`config.mk`:
```
export PLATFORM = ihp-sg13g2
export DESIGN_NAME = wb_queue_flat
export DESIGN_NICKNAME = d
export VERILOG_FILES = /design/src/rtl/wb_queue_if.sv /design/src/rtl/wb_queue.sv /design/src/flat_wrapper.sv
export SDC_FILE = /design/constraint.sdc
export NUM_CORES = 1
export LEC_CHECK = 0
export BUFFER_PORTS_ARGS = -buffer_cell sg13g2_buf_2
export CORE_AREA = 18 18 249 252
export DETAILED_ROUTE_END_ITERATION = 16
export DIE_AREA = 0 0 267 270
export GPL_ROUTABILITY_DRIVEN = 0
export PLACE_DENSITY_LB_ADDON = 0.05
export SLEW_MARGIN = 15
export SYNTH_ARGS = -nofsm -noshare
export SYNTH_HDL_FRONTEND = slang
export SYNTH_SLANG_ARGS = --single-unit
```
`constraint.sdc`:
```
create_clock -name clk -period 2.7 [get_ports clk]
set_input_delay 0.54 -clock clk [delete_from_list [all_inputs] [get_ports clk]]
set_output_delay 0.54 -clock clk [all_outputs]
set_load 0.01 [all_outputs]
```
`src/rtl/wb_queue_if.sv`:
```
// rtl/wb_queue_if.sv - enqueue handshake and decoder-drive bundle for wb_queue
//
// Purpose : groups the producer valid/ready push channel and the head-entry
//           signals driven toward the 3-to-8 write-port decoder.
// Signals : in_valid/in_ready/in_addr/in_data  - completed register write in
//           dec_in/dec_enable/wr_data          - head entry out to decoder
// Modports: master - producer / decoder side (testbench)
//           slave  - the queue itself
interface wb_queue_if #(
    parameter int WIDTH = 64
);
    logic             in_valid;
    logic             in_ready;
    logic [2:0]       in_addr;
    logic [WIDTH-1:0] in_data;
    logic [2:0]       dec_in;
    logic             dec_enable;
    logic [WIDTH-1:0] wr_data;

    modport master (
        output in_valid, in_addr, in_data,
        input  in_ready, dec_in, dec_enable, wr_data
    );

    modport slave (
        input  in_valid, in_addr, in_data,
        output in_ready, dec_in, dec_enable, wr_data
    );
endinterface

```
`src/rtl/wb_queue.sv`:
```
// rtl/wb_queue.sv - in-order write-back queue feeding the write-port decoder
//
// Purpose : buffers up to DEPTH completed register writes and retires one per
//           cycle by driving the decoder select/enable and write data.
// Ports   : clk, reset_n (async active-low)
//           bus (wb_queue_if.slave) - push handshake in, head entry to decoder
//           flush       - synchronous discard of every queued entry
//           drain_stall - hold the head entry this cycle
//           rd_addr     - forwarding lookup address
//           fwd_hit     - some queued entry targets rd_addr
//           fwd_data    - data of the youngest matching entry
//           count       - current occupancy 0..DEPTH
// Macro   : WBQ_FWD_EN - compiles in the forwarding comparators; when undefined
//           fwd_hit/fwd_data are tied to 0 and rd_addr is ignored.
module wb_queue #(
    parameter int WIDTH = 64,
    parameter int DEPTH = 4
) (
    input  logic                     clk,
    input  logic                     reset_n,
    wb_queue_if.slave                bus,
    input  logic                     flush,
    input  logic                     drain_stall,
    input  logic [2:0]               rd_addr,
    output logic                     fwd_hit,
    output logic [WIDTH-1:0]         fwd_data,
    output logic [$clog2(DEPTH):0]   count
);
    localparam int PW = $clog2(DEPTH);
    localparam int CW = PW + 1;

    logic [2:0]       r_addr [DEPTH];
    logic [WIDTH-1:0] r_data [DEPTH];
    logic [PW-1:0]    r_head;
    logic [PW-1:0]    r_tail;
    logic [CW-1:0]    r_count;

    logic w_full;
    logic w_empty;
    logic w_push;
    logic w_pop;

    assign w_full  = (r_count == CW'(DEPTH));
    assign w_empty = (r_count == '0);

    // No pass-through when full: a same-cycle pop does not open a slot.
    assign bus.in_ready = ~w_full & ~flush;
    assign w_push       = bus.in_valid & bus.in_ready;
    assign w_pop        = ~w_empty & ~drain_stall & ~flush;

    assign bus.dec_enable = w_pop;
    assign bus.dec_in     = w_empty ? 3'd0 : r_addr[r_head];
    assign bus.wr_data    = w_empty ? '0   : r_data[r_head];
    assign count          = r_count;

    always_ff @(posedge clk or negedge reset_n) begin
        if (!reset_n) begin
            r_head  <= '0;
            r_tail  <= '0;
            r_count <= '0;
        end else if (flush) begin
            r_head  <= '0;
            r_tail  <= '0;
            r_count <= '0;
        end else begin
            if (w_push) r_tail <= r_tail + PW'(1);
            if (w_pop)  r_head <= r_head + PW'(1);
            case ({w_push, w_pop})
                2'b10:   r_count <= r_count + CW'(1);
                2'b01:   r_count <= r_count - CW'(1);
                default: r_count <= r_count;
            endcase
        end
    end

    // Payload storage needs no reset: empty slots are never observed because
    // the head outputs and the forwarding scan are both masked by occupancy.
    always_ff @(posedge clk) begin
        if (w_push) begin
            r_addr[r_tail] <= bus.in_addr;
            r_data[r_tail] <= bus.in_data;
        end
    end

`ifdef WBQ_FWD_EN
    logic [PW-1:0]    w_fwd_idx;
    logic             w_fwd_hit;
    logic [WIDTH-1:0] w_fwd_data;

    // Scan oldest to youngest so a later match overrides an earlier one,
    // leaving the entry closest to the tail in w_fwd_data. The head entry is
    // included even when it is retiring this cycle.
    always_comb begin
        w_fwd_idx  = '0;
        w_fwd_hit  = 1'b0;
        w_fwd_data = '0;
        for (int i = 0; i < DEPTH; i++) begin
            w_fwd_idx = r_head + PW'(i);
            if ((CW'(i) < r_count) && (r_addr[w_fwd_idx] == rd_addr)) begin
                w_fwd_hit  = 1'b1;
                w_fwd_data = r_data[w_fwd_idx];
            end
        end
    end

    assign fwd_hit  = w_fwd_hit;
    assign fwd_data = w_fwd_data;
`else
    logic w_unused_rd_addr;

    assign w_unused_rd_addr = ^rd_addr;
    assign fwd_hit          = 1'b0;
    assign fwd_data         = '0;
`endif
endmodule

```
`src/flat_wrapper.sv`:
```
// flat-port wrapper written by rule: the top's interface ports become plain ports
module wb_queue_flat 
#(
    parameter int WIDTH = 64,
    parameter int DEPTH = 4
)
  (clk, reset_n, flush, drain_stall, rd_addr, fwd_hit, fwd_data, count, bus_in_valid, bus_in_addr, bus_in_data, bus_in_ready, bus_dec_in, bus_dec_enable, bus_wr_data);
  wb_queue_if #(.WIDTH(WIDTH)) bus_i ();
  input  logic clk;
  input  logic reset_n;
  input  logic flush;
  input  logic drain_stall;
  input  logic [2:0] rd_addr;
  output logic fwd_hit;
  output logic [WIDTH-1:0] fwd_data;
  output logic [$clog2(DEPTH):0] count;
  input wire logic [$bits(bus_i.in_valid)-1:0] bus_in_valid;
  input wire logic [$bits(bus_i.in_addr)-1:0] bus_in_addr;
  input wire logic [$bits(bus_i.in_data)-1:0] bus_in_data;
  output wire logic [$bits(bus_i.in_ready)-1:0] bus_in_ready;
  output wire logic [$bits(bus_i.dec_in)-1:0] bus_dec_in;
  output wire logic [$bits(bus_i.dec_enable)-1:0] bus_dec_enable;
  output wire logic [$bits(bus_i.wr_data)-1:0] bus_wr_data;
  assign bus_i.in_valid = bus_in_valid;
  assign bus_i.in_addr = bus_in_addr;
  assign bus_i.in_data = bus_in_data;
  assign bus_in_ready = bus_i.in_ready;
  assign bus_dec_in = bus_i.dec_in;
  assign bus_dec_enable = bus_i.dec_enable;
  assign bus_wr_data = bus_i.wr_data;
  wb_queue #(.WIDTH(WIDTH), .DEPTH(DEPTH)) u_core (.clk(clk), .reset_n(reset_n), .bus(bus_i), .flush(flush), .drain_stall(drain_stall), .rd_addr(rd_addr), .fwd_hit(fwd_hit), .fwd_data(fwd_data), .count(count));
endmodule
```
---- Yosys cells after proc, flatten, opt, wreduce, memory -nomap -nowiden ----
Memory sizes are Yosys's and may differ from the RTL's.
Cells that the tools add are included.
word-level totals
  bits in registers ....................... 7
  memory bits (writable) .................. 268
  bits of input ports ..................... 75
  output and inout port bits .............. 137
  word-level logic and storage cells ...... 34
  memories kept ........................... 2
operators by class
  add/sub/neg operators ................... 4
  equality and inequality tests ........... 3
  muxes and demuxes ....................... 10
  bitwise logic cells ..................... 8
  reduce and logical (&&, ||, !) cells .... 4
memory list
  memory         depth  width  read ports  clocked after memory_dff  write ports  RTL line        RTL
  u_core.r_data  4      64     1           0                         1            wb_queue.sv:33  logic [WIDTH-1:0] r_data [DEPTH];
  u_core.r_addr  4      3      1           0                         1            wb_queue.sv:32  logic [2:0] r_addr [DEPTH];
operator list
  kind                                              count
  two-way mux 64 bit                                1
  two-way mux 2 bit                                 4
  two-way mux 3 bit                                 2
  case mux 3 bit (2 select lines)                   1
  adder 2 x 1 -> 2 bit, second input constant       2
  bitwise AND 1 bit                                 4
  inverter 1 bit                                    4
  nonzero test 2 bit                                2
  adder 3 x 1 -> 3 bit, second input constant       1
  == test 3 bit, second input constant              1
  logical NOT 3 bit                                 1
  nonzero test 3 bit                                1
  subtractor 3 x 1 -> 3 bit, second input constant  1
  == test 2 x 1 -> 1 bit, second input constant     1
  == test 2 bit, second input constant              1
  two-way mux 1 bit                                 2

---- Depth between registers and ports, before layout ----
Gate-level depths: netlist of run 1.
  word-level depth ........................ 7
  gate-level depth with buffers ........... 8
  depth with buffers taken out ............ 4

---- Worst setup path before layout of run 1 ----
Ideal clock, no wire load.
  path type ............................... register to output
  from .................................... reg u_core.r_head[0]
  to ...................................... out bus_wr_data[49]
  arrival time ............................ 0.913 ns
  required time ........................... 2.160 ns
  slack ................................... 1.247 ns
  cell stages (with the launch flop) ...... 6
  path buffers ............................ 3
  cell sequence ........................... dfrbpq_1 > buf_2 > buf_4 > buf_4 > mux4_1 > nor2b_1
between the ends
  cells in the longest elaborated chain, start to end .. 2
ends and longest elaborated chain
  element                   RTL line            RTL
  from (decl)               wb_queue.sv:34      logic [PW-1:0] r_head;
  from (signal assigned)    wb_queue.sv:67      if (w_pop) r_head <= r_head + PW'(1);
  memory read (4 x 64 bit)  --
  two-way mux 64 bit        wb_queue.sv:53      assign bus.wr_data = w_empty ? '0 : r_data[r_head];
  to (decl)                 flat_wrapper.sv:23  output wire logic [$bits(bus_i.wr_data)-1:0] bus_wr_data;
Every way passes these cells.

---- Worst setup path in the final report of run 1 ----
  from .................................... reg u_core.r_head[0]
  to ...................................... out bus_wr_data[43]
Same word-level chain as after synthesis.

==> results of run 1 <==
cells in the mapped netlist:
library cell,n
dfrbpq_1,275
mux2_1,268
buf_1,76
nor2b_1,68
mux4_1,67
buf_2,20
buf_8,16
buf_16,10
nor2_1,8
a21oi_1,5
buf_4,5
nor3_1,4
inv_1,3
nor4_1,3
o21ai_1,3
nand2_1,2
nand2b_1,2
or4_1,2
xnor2_1,2
xor2_1,2
a221oi_1,1
and2_1,1
and3_1,1
and4_1,1
nand2b_2,1
nand3b_1,1
nor2_2,1
nor4_2,1
tiehi,1
tielo,1
stage by stage:
stage	setup WS [ns]	util (%)	total power, W	cell area (µm²)	std cells
final	0.520	53.6	0.0126	28500	1337
after floorplan	1.25	-	0.00856	26000	1182
after global routing	0.274	53.6	0.0130	28500	1337
after CTS	0.417	53.6	0.0127	28500	1337
after global placement	0.715	49.7	0.00896	26400	1287
after detailed placement	0.667	49.7	0.00898	26400	1287
registers in the layout, summed over array words and instances, names as in the netlist:
register	flops
u_core.count	3
u_core.r_data	256
u_core.r_head	2
u_core.r_tail	2
u_core.r_addr	12
metal layers:
layer / up-vias / wire length [µm] / global-route usage [%]
Metal5: - / 0 / 0
Metal4: 0 / 268 / 0
Metal3: 32 / 19200 / 12.6
Metal2: 3236 / 20700 / 16.8
Metal1: 3936 / - / -
path summary, 6_finish.rpt:
path | endpoint | slack [ns]
max in group asynchronous | u_core.r_head[0] | 2.18
worst min register to register | u_core.r_data[1][40] | 0.31
worst max-delay path | bus_wr_data[43] | 0.52
worst min-delay path | u_core.r_data[1][40] | 0.31
worst max register to register | u_core.r_data[1][11] | 1.04
min in group asynchronous | u_core.count[2] | 0.50
layout by cell type, fill, tap and decap left out, drive strengths merged:
master	Yosys	layout
buf	127	282
dfrbpq	275	275
mux2	268	268
tiehi	1	268
nor2b	68	68
mux4	67	67
tielo	1	65
nor2	9	9
a21oi	5	5
nor3	4	4
nor4	4	4
o21ai	3	3
inv	3	3
nand2b	3	3
nand2	2	2
or4	2	2
xor2	2	2
xnor2	2	2
and3	1	1
and2	1	1
nand3b	1	1
a221oi	1	1
and4	1	1
report_power, final:
| group | total, W | switching, W | internal, W |
|---|---|---|---|
| Clock | 0.00366 | 0.00122 | 0.00244 |
| Sequential | 0.00737 | 0.000361 | 0.00701 |
| Combinational | 0.00155 | 0.000499 | 0.00105 |
| Total | 0.0126 | 0.00208 | 0.0105 |
cell families (layout without fill, tap and decap cells):
kind of cell	after synthesis	after routing	synth area share, %
other	2	333	0.0615
AND/OR/NAND/NOR	96	96	3.82
XOR/XNOR	4	4	0.246
flip-flops	275	275	57.1
buffers and inverters	130	285	7.00
AO/OA/AOI/OAI	9	9	0.369
multiplexers	335	335	31.4
worst register-to-register path: cells and delay by family (launching register included):
family | cells | stage delay (ns)
DFF | 1 | 0.20
and+or+nand+nor | 3 | 0.63
buffers and inverters | 2 | 0.50
muxes | 1 | 0.21
final cells by class:
cell class | count | area (µm²) | area share (%)
Sequential cell | 275 | 13500 | 47.3
Multi-Input combinational cell | 444 | 8460 | 29.7
Tie cell | 333 | 2420 | 8.49
Clock buffer | 50 | 2070 | 7.28
Timing Repair Buffer | 232 | 2020 | 7.09
Inverter | 3 | 16.3 | 0.0574
==> results.json, run 1 <==
{
  "via_per_inst": 5.39,
  "path_common_cell": "buf_2",
  "slowest_delay_ns": 0.34,
  "io_pins": 212,
  "ys_seq_elements": 275,
  "worstPathMaxFanout": 8,
  "tritoncts": "done",
  "drt_wl_total_um": 40100,
  "ctsResizeCount": 0,
  "grt_pass1_wl_um": 61100,
  "postCtsSetupBuffers": 0,
  "tightest_slew_ns": 0.525,
  "holdPathStages": 1,
  "gr-total-overflow": 0,
  "antenna_found_initial": 0,
  "area_growth_pct": 20.6,
  "setup_viol": 0,
  "taps": 0,
  "portBuffers": 143,
  "cts_hold_buf": 0,
  "critPathArrivalTime_ns": 1.64,
  "first_pass_iters": 4,
  "critical_path_buf_inv_count": 3,
  "drv_fanout": 0,
  "min_from": "u_core.r_data[1][40]",
  "worst_setup_path_start_kind": "flop",
  "grt_max_degree": 9,
  "postRouteAntennaNets": 0,
  "placementRows": 61,
  "grt_pass1_vias": 8185,
  "clk_latency_ns": 0.31,
  "finClkSkew_ns": 0.0115,
  "fp.dieW_um": 267,
  "synth_cells": 851,
  "outcome": "finished, final reports clean",
  "cp_data_required_time_ns": 2.16,
  "hold_path.class": "reg -> reg",
  "maxClockFrequency_mhz": 459,
  "cp.depth": 5,
  "synth_area_leaders": "dfrbpq_1 57%, mux2_1 21%, mux4_1 11%",
  "drtIter0Drc": 182,
  "h-tree-depth": 3,
  "crit_family": "buffers and inverters",
  "synth_cell_type_count": 30,
  "setup_tns_ns": 0,
  "synth_area_um2": 23600,
  "avgSynthCellArea_um2": 27.7,
  "die_h_um": 270,
  "die_area_um2": 72100,
  "cts_buffer_depth": 3,
  "core_um2": 53100,
  "cpMaxStageDelayCell": "mux4_1",
  "start_util_pct": 44.4,
  "cts_sinks": 275,
  "p_per_area_nw_per_um2": 442,
  "num-fill-cells": 2801,
  "hold-worst-slack_ns": 0.314,
  "rsz0062_at_grt": "no",
  "vdd_drop_max_mv": 5.31,
  "wl_per_cell_um": 30.0,
  "reg2regPathDepth": 6,
  "hold_viol_final": 0,
  "synth_largest_area_cell": "dfrbpq_1",
  "diodes": 0,
  "cts_made_buffers": 44,
  "yosysWarnings": 1,
  "yosysSeqAreaShare_pct": 57.1,
  "crit_chain": "buf_2 > buf_1 > mux4_1 > nor2b_1 > buf_2",
  "period_needed_ns": 2.18,
  "slew_headroom_pct": 79.0,
  "grt.total_usage_pct": 7.26,
  "finalNetCount": 1408,
  "path_class": "reg -> out",
  "fin_crit_sh_pct": 80.7,
  "maxCapViolCount": 0,
  "setup.worst_path.start": "u_core.r_head[0]",
  "clk_pin_slew_worst_paths_ns": 0.03,
  "dr_total_vias": 7204,
  "synth_top_area_share_pct": 57.1,
  "r2r_start": "u_core.count[1]",
  "p_leak_nw": 1730,
  "drc_errors": 0,
  "drive_gt1_share_pct": 16.1,
  "root_buffer": "buf_8",
  "post-dp-hpwl_um": 30500,
  "end_kind": "primary output",
  "slew_violations": 0
}
Note: power is estimated with default switching activity, not from simulation.
==> run 2: changes to the inputs <==
- ABC_AREA: unset -> 1
- CORE_AREA: 18 18 249 252 -> 18 18 255 258
- DIE_AREA: 0 0 267 270 -> 0 0 273 276
- clock period: 2.7 -> 1.91 ns (I/O delays scaled with it)
==> results.json, run 2 <==
{
  "synth_area_um2": 24900,
  "antenna_found_initial": 0,
  "core_um2": 56400,
  "tritoncts": "done",
  "portBuffers": 143,
  "setup_tns_ns": 0,
  "root_buffer": "buf_8",
  "fin_crit_sh_pct": 91.9,
  "p_leak_nw": 1780,
  "gr-total-overflow": 0,
  "place_ws_ns": 0.336,
  "critPathArrivalTime_ns": 1.37,
  "slowest_delay_ns": 0.22,
  "slew_violations": 0,
  "worst_setup_path_start_kind": "flop",
  "cts_made_buffers": 44,
  "r2r_start": "u_core.count[1]",
  "placementRows": 63,
  "r2r_end": "u_core.r_data[0][38]",
  "h-tree-depth": 3,
  "synth_cells": 1581,
  "io_pins": 212,
  "drive_gt1_share_pct": 12.4,
  "grt_pass1_wl_um": 73400,
  "reg2regPathDepth": 9,
  "avgSynthCellArea_um2": 15.7,
  "p_per_area_nw_per_um2": 740,
  "slew_headroom_pct": 92.0,
  "synth_cell_type_count": 26,
  "routed-wl-metal4_um": 410,
  "critical_path_buf_inv_count": 5,
  "finalNetCount": 2197,
  "start_util_pct": 44.2,
  "setup_viol": 0,
  "finClkSkew_ns": 0.00691,
  "postRouteAntennaNets": 0,
  "drtIter0Drc": 322,
  "dr_total_vias": 10600,
  "synth_flop_cell": "dfrbpq_1",
  "hold_path.class": "in -> reg",
  "clk_latency_ns": 0.30,
  "rrSetupSlack_ns": 0.53,
  "via_per_inst": 5.00,
  "fp.dieW_um": 273,
  "maxClockFrequency_mhz": 570,
  "die_area_um2": 75300,
  "wl_metal3_um": 20400,
  "final_cell_mix": "336 x o21ai_1, 280 x nand2_1, 275 x dfrbpq_1, 268 x tiehi, 179 x buf_2",
  "vdd_drop_max_mv": 26.3,
  "worst_slack_ns": 0.155,
  "cts_hold_buf": 0,
  "rsz0062_at_grt": "no",
  "crit_family": "buffers and inverters",
  "end_kind": "primary output",
  "hold_viol_final": 0,
  "largest_register_ffs": 256,
  "synthTopCellsByCount": "336 x o21ai_1, 280 x nand2_1, 275 x dfrbpq_1",
  "grt_max_degree": 9,
  "diodes": 0,
  "yosysWarnings": 1,
  "grt.total_usage_pct": 8.10,
  "worstPathMaxFanout": 8,
  "holdPathStages": 3,
  "period_needed_ns": 1.76,
  "wl_per_cell_um": 22.2,
  "path_class": "reg -> out",
  "wl_metal2_um": 26500,
  "drt_wl_total_um": 47300,
  "tightest_slew_ns": 0.201,
  "area_growth_pct": 22.5,
  "cts_sinks": 275,
  "crit_chain": "buf_8 > buf_1 > buf_2 > buf_1 > nand2b_1 > nand3_1 > a21oi_1 > buf_2",
  "top_register": "u_core.r_data",
  "synth_top_area_share_pct": 54.1,
  "cpMaxStageDelayCell": "dfrbpq_1",
  "first_pass_iters": 4,
  "synth_area_leaders": "dfrbpq_1 54%, o21ai_1 12%, nand2_1 8.2%",
  "drv_fanout": 0,
  "yosysSeqAreaShare_pct": 54.1,
  "yosysMostFrequentCell": "o21ai_1",
  "min_from": "bus_in_data[6]",
  "whs_endpoint": "u_core.r_data[3][6]",
  "cts_buffer_depth": 3,
  "drc_errors": 0,
  "cp_data_required_time_ns": 1.53,
  "num-fill-cells": 3205,
  "clk_pin_slew_worst_paths_ns": 0.03,
  "synth_largest_area_cell": "dfrbpq_1",
  "die_h_um": 276,
  "taps": 0,
  "grt_pass1_vias": 11200,
  "ys_seq_elements": 275,
  "maxCapViolCount": 0,
  "final_common_cell": "o21ai_1",
  "outcome": "finished, final reports clean",
  "post-dp-hpwl_um": 37400
}
-- run 2: cell types whose count changed after synthesis, sizes merged, moves of 52 or more --
cell / delta
mux2: -266
nand2: +280
mux4: -67
buf: +52
a21o: +67
nand3: +72
o21ai: +333
nand2b: +134
inv: +138
nor2b: -65
a21oi: +67
-- run 2: what timing repair did --
action	in CTS	in global routing
setup endpoints to repair	0	33
endpoints found under the hold margin	0	0
setup buffers	0	1
gates resized for setup	0	15
-- run 2: where the power goes --
group          switching [W]  internal [W]
registers           0.000642        0.0108
clock network        0.00174       0.00345
logic                0.00321       0.00268
total                0.00559        0.0170
-- run 2: routing by layer --
metal,GRT usage [%],part of all wire (%)
Metal5,0,0
Metal2,19.8,56
Metal3,13.2,43
Metal4,0,0.87
-- run 2: worst reg2reg max path: cells and delay by family, from the launching register on --
family / cells / stage delay, ns
buffers and inverters: 3 / 0.47
AND/OR/NAND/NOR: 5 / 0.43
flip-flops: 1 / 0.25
AO/OA/AOI/OAI: 1 / 0.11
-- run 2: cell families (layout without fill, tap and decap cells) --
| logic type | count (synthesis) | in the layout | share of synthesized area (%) |
|---|---|---|---|
| multiplexers | 2 | 2 | 0.153 |
| AND/OR/NAND/NOR | 507 | 507 | 16.6 |
| other | 2 | 333 | 0.0583 |
| buffers and inverters | 320 | 534 | 10.8 |
| AO/OA/AOI/OAI | 475 | 475 | 18.3 |
| flip-flops | 275 | 275 | 54.1 |
-- run 2: worst max-delay path by stage --
stage                startpoint                    to  slack, ns  depth (start not counted)
2_1_floorplan             flush  u_core.r_data[3][14]       0.68                          8
3_3_place_gp   u_core.r_head[0]       bus_wr_data[26]       0.36                          7
3_5_place_dp              flush  u_core.r_data[1][15]       0.34                          9
4_1_cts        u_core.r_head[0]       bus_wr_data[27]       0.02                          7
5_1_grt        u_core.r_head[0]       bus_wr_data[27]     0.0003                          7
6_report       u_core.r_head[0]       bus_wr_data[25]       0.15                          8
-- run 2: area by class of cell --
class | instances | area [µm²] | area share, %
sequential | 275 | 13500 | 44.2
multi-input combinational | 984 | 8720 | 28.6
timing repair buffer | 343 | 3030 | 9.94
tie | 333 | 2420 | 7.93
clock buffer | 50 | 2070 | 6.80
inverter | 141 | 775 | 2.54
-- run 2: per-stage QoR --
step | total power [W] | area [µm²] | util [%] | hold slack, ns | std cells
2_1_floorplan | 0.0151 | 27300 | - | 0.265 | 1912
3_3_place_gp | 0.0174 | 28400 | 50.3 | 0.274 | 2075
3_5_place_dp | 0.0175 | 28400 | 50.3 | 0.279 | 2075
4_1_cts | 0.0227 | 30400 | 54.0 | 0.213 | 2125
5_1_grt | 0.0238 | 30500 | 54.1 | 0.210 | 2126
6_report | 0.0226 | 30500 | 54.1 | 0.247 | 2126
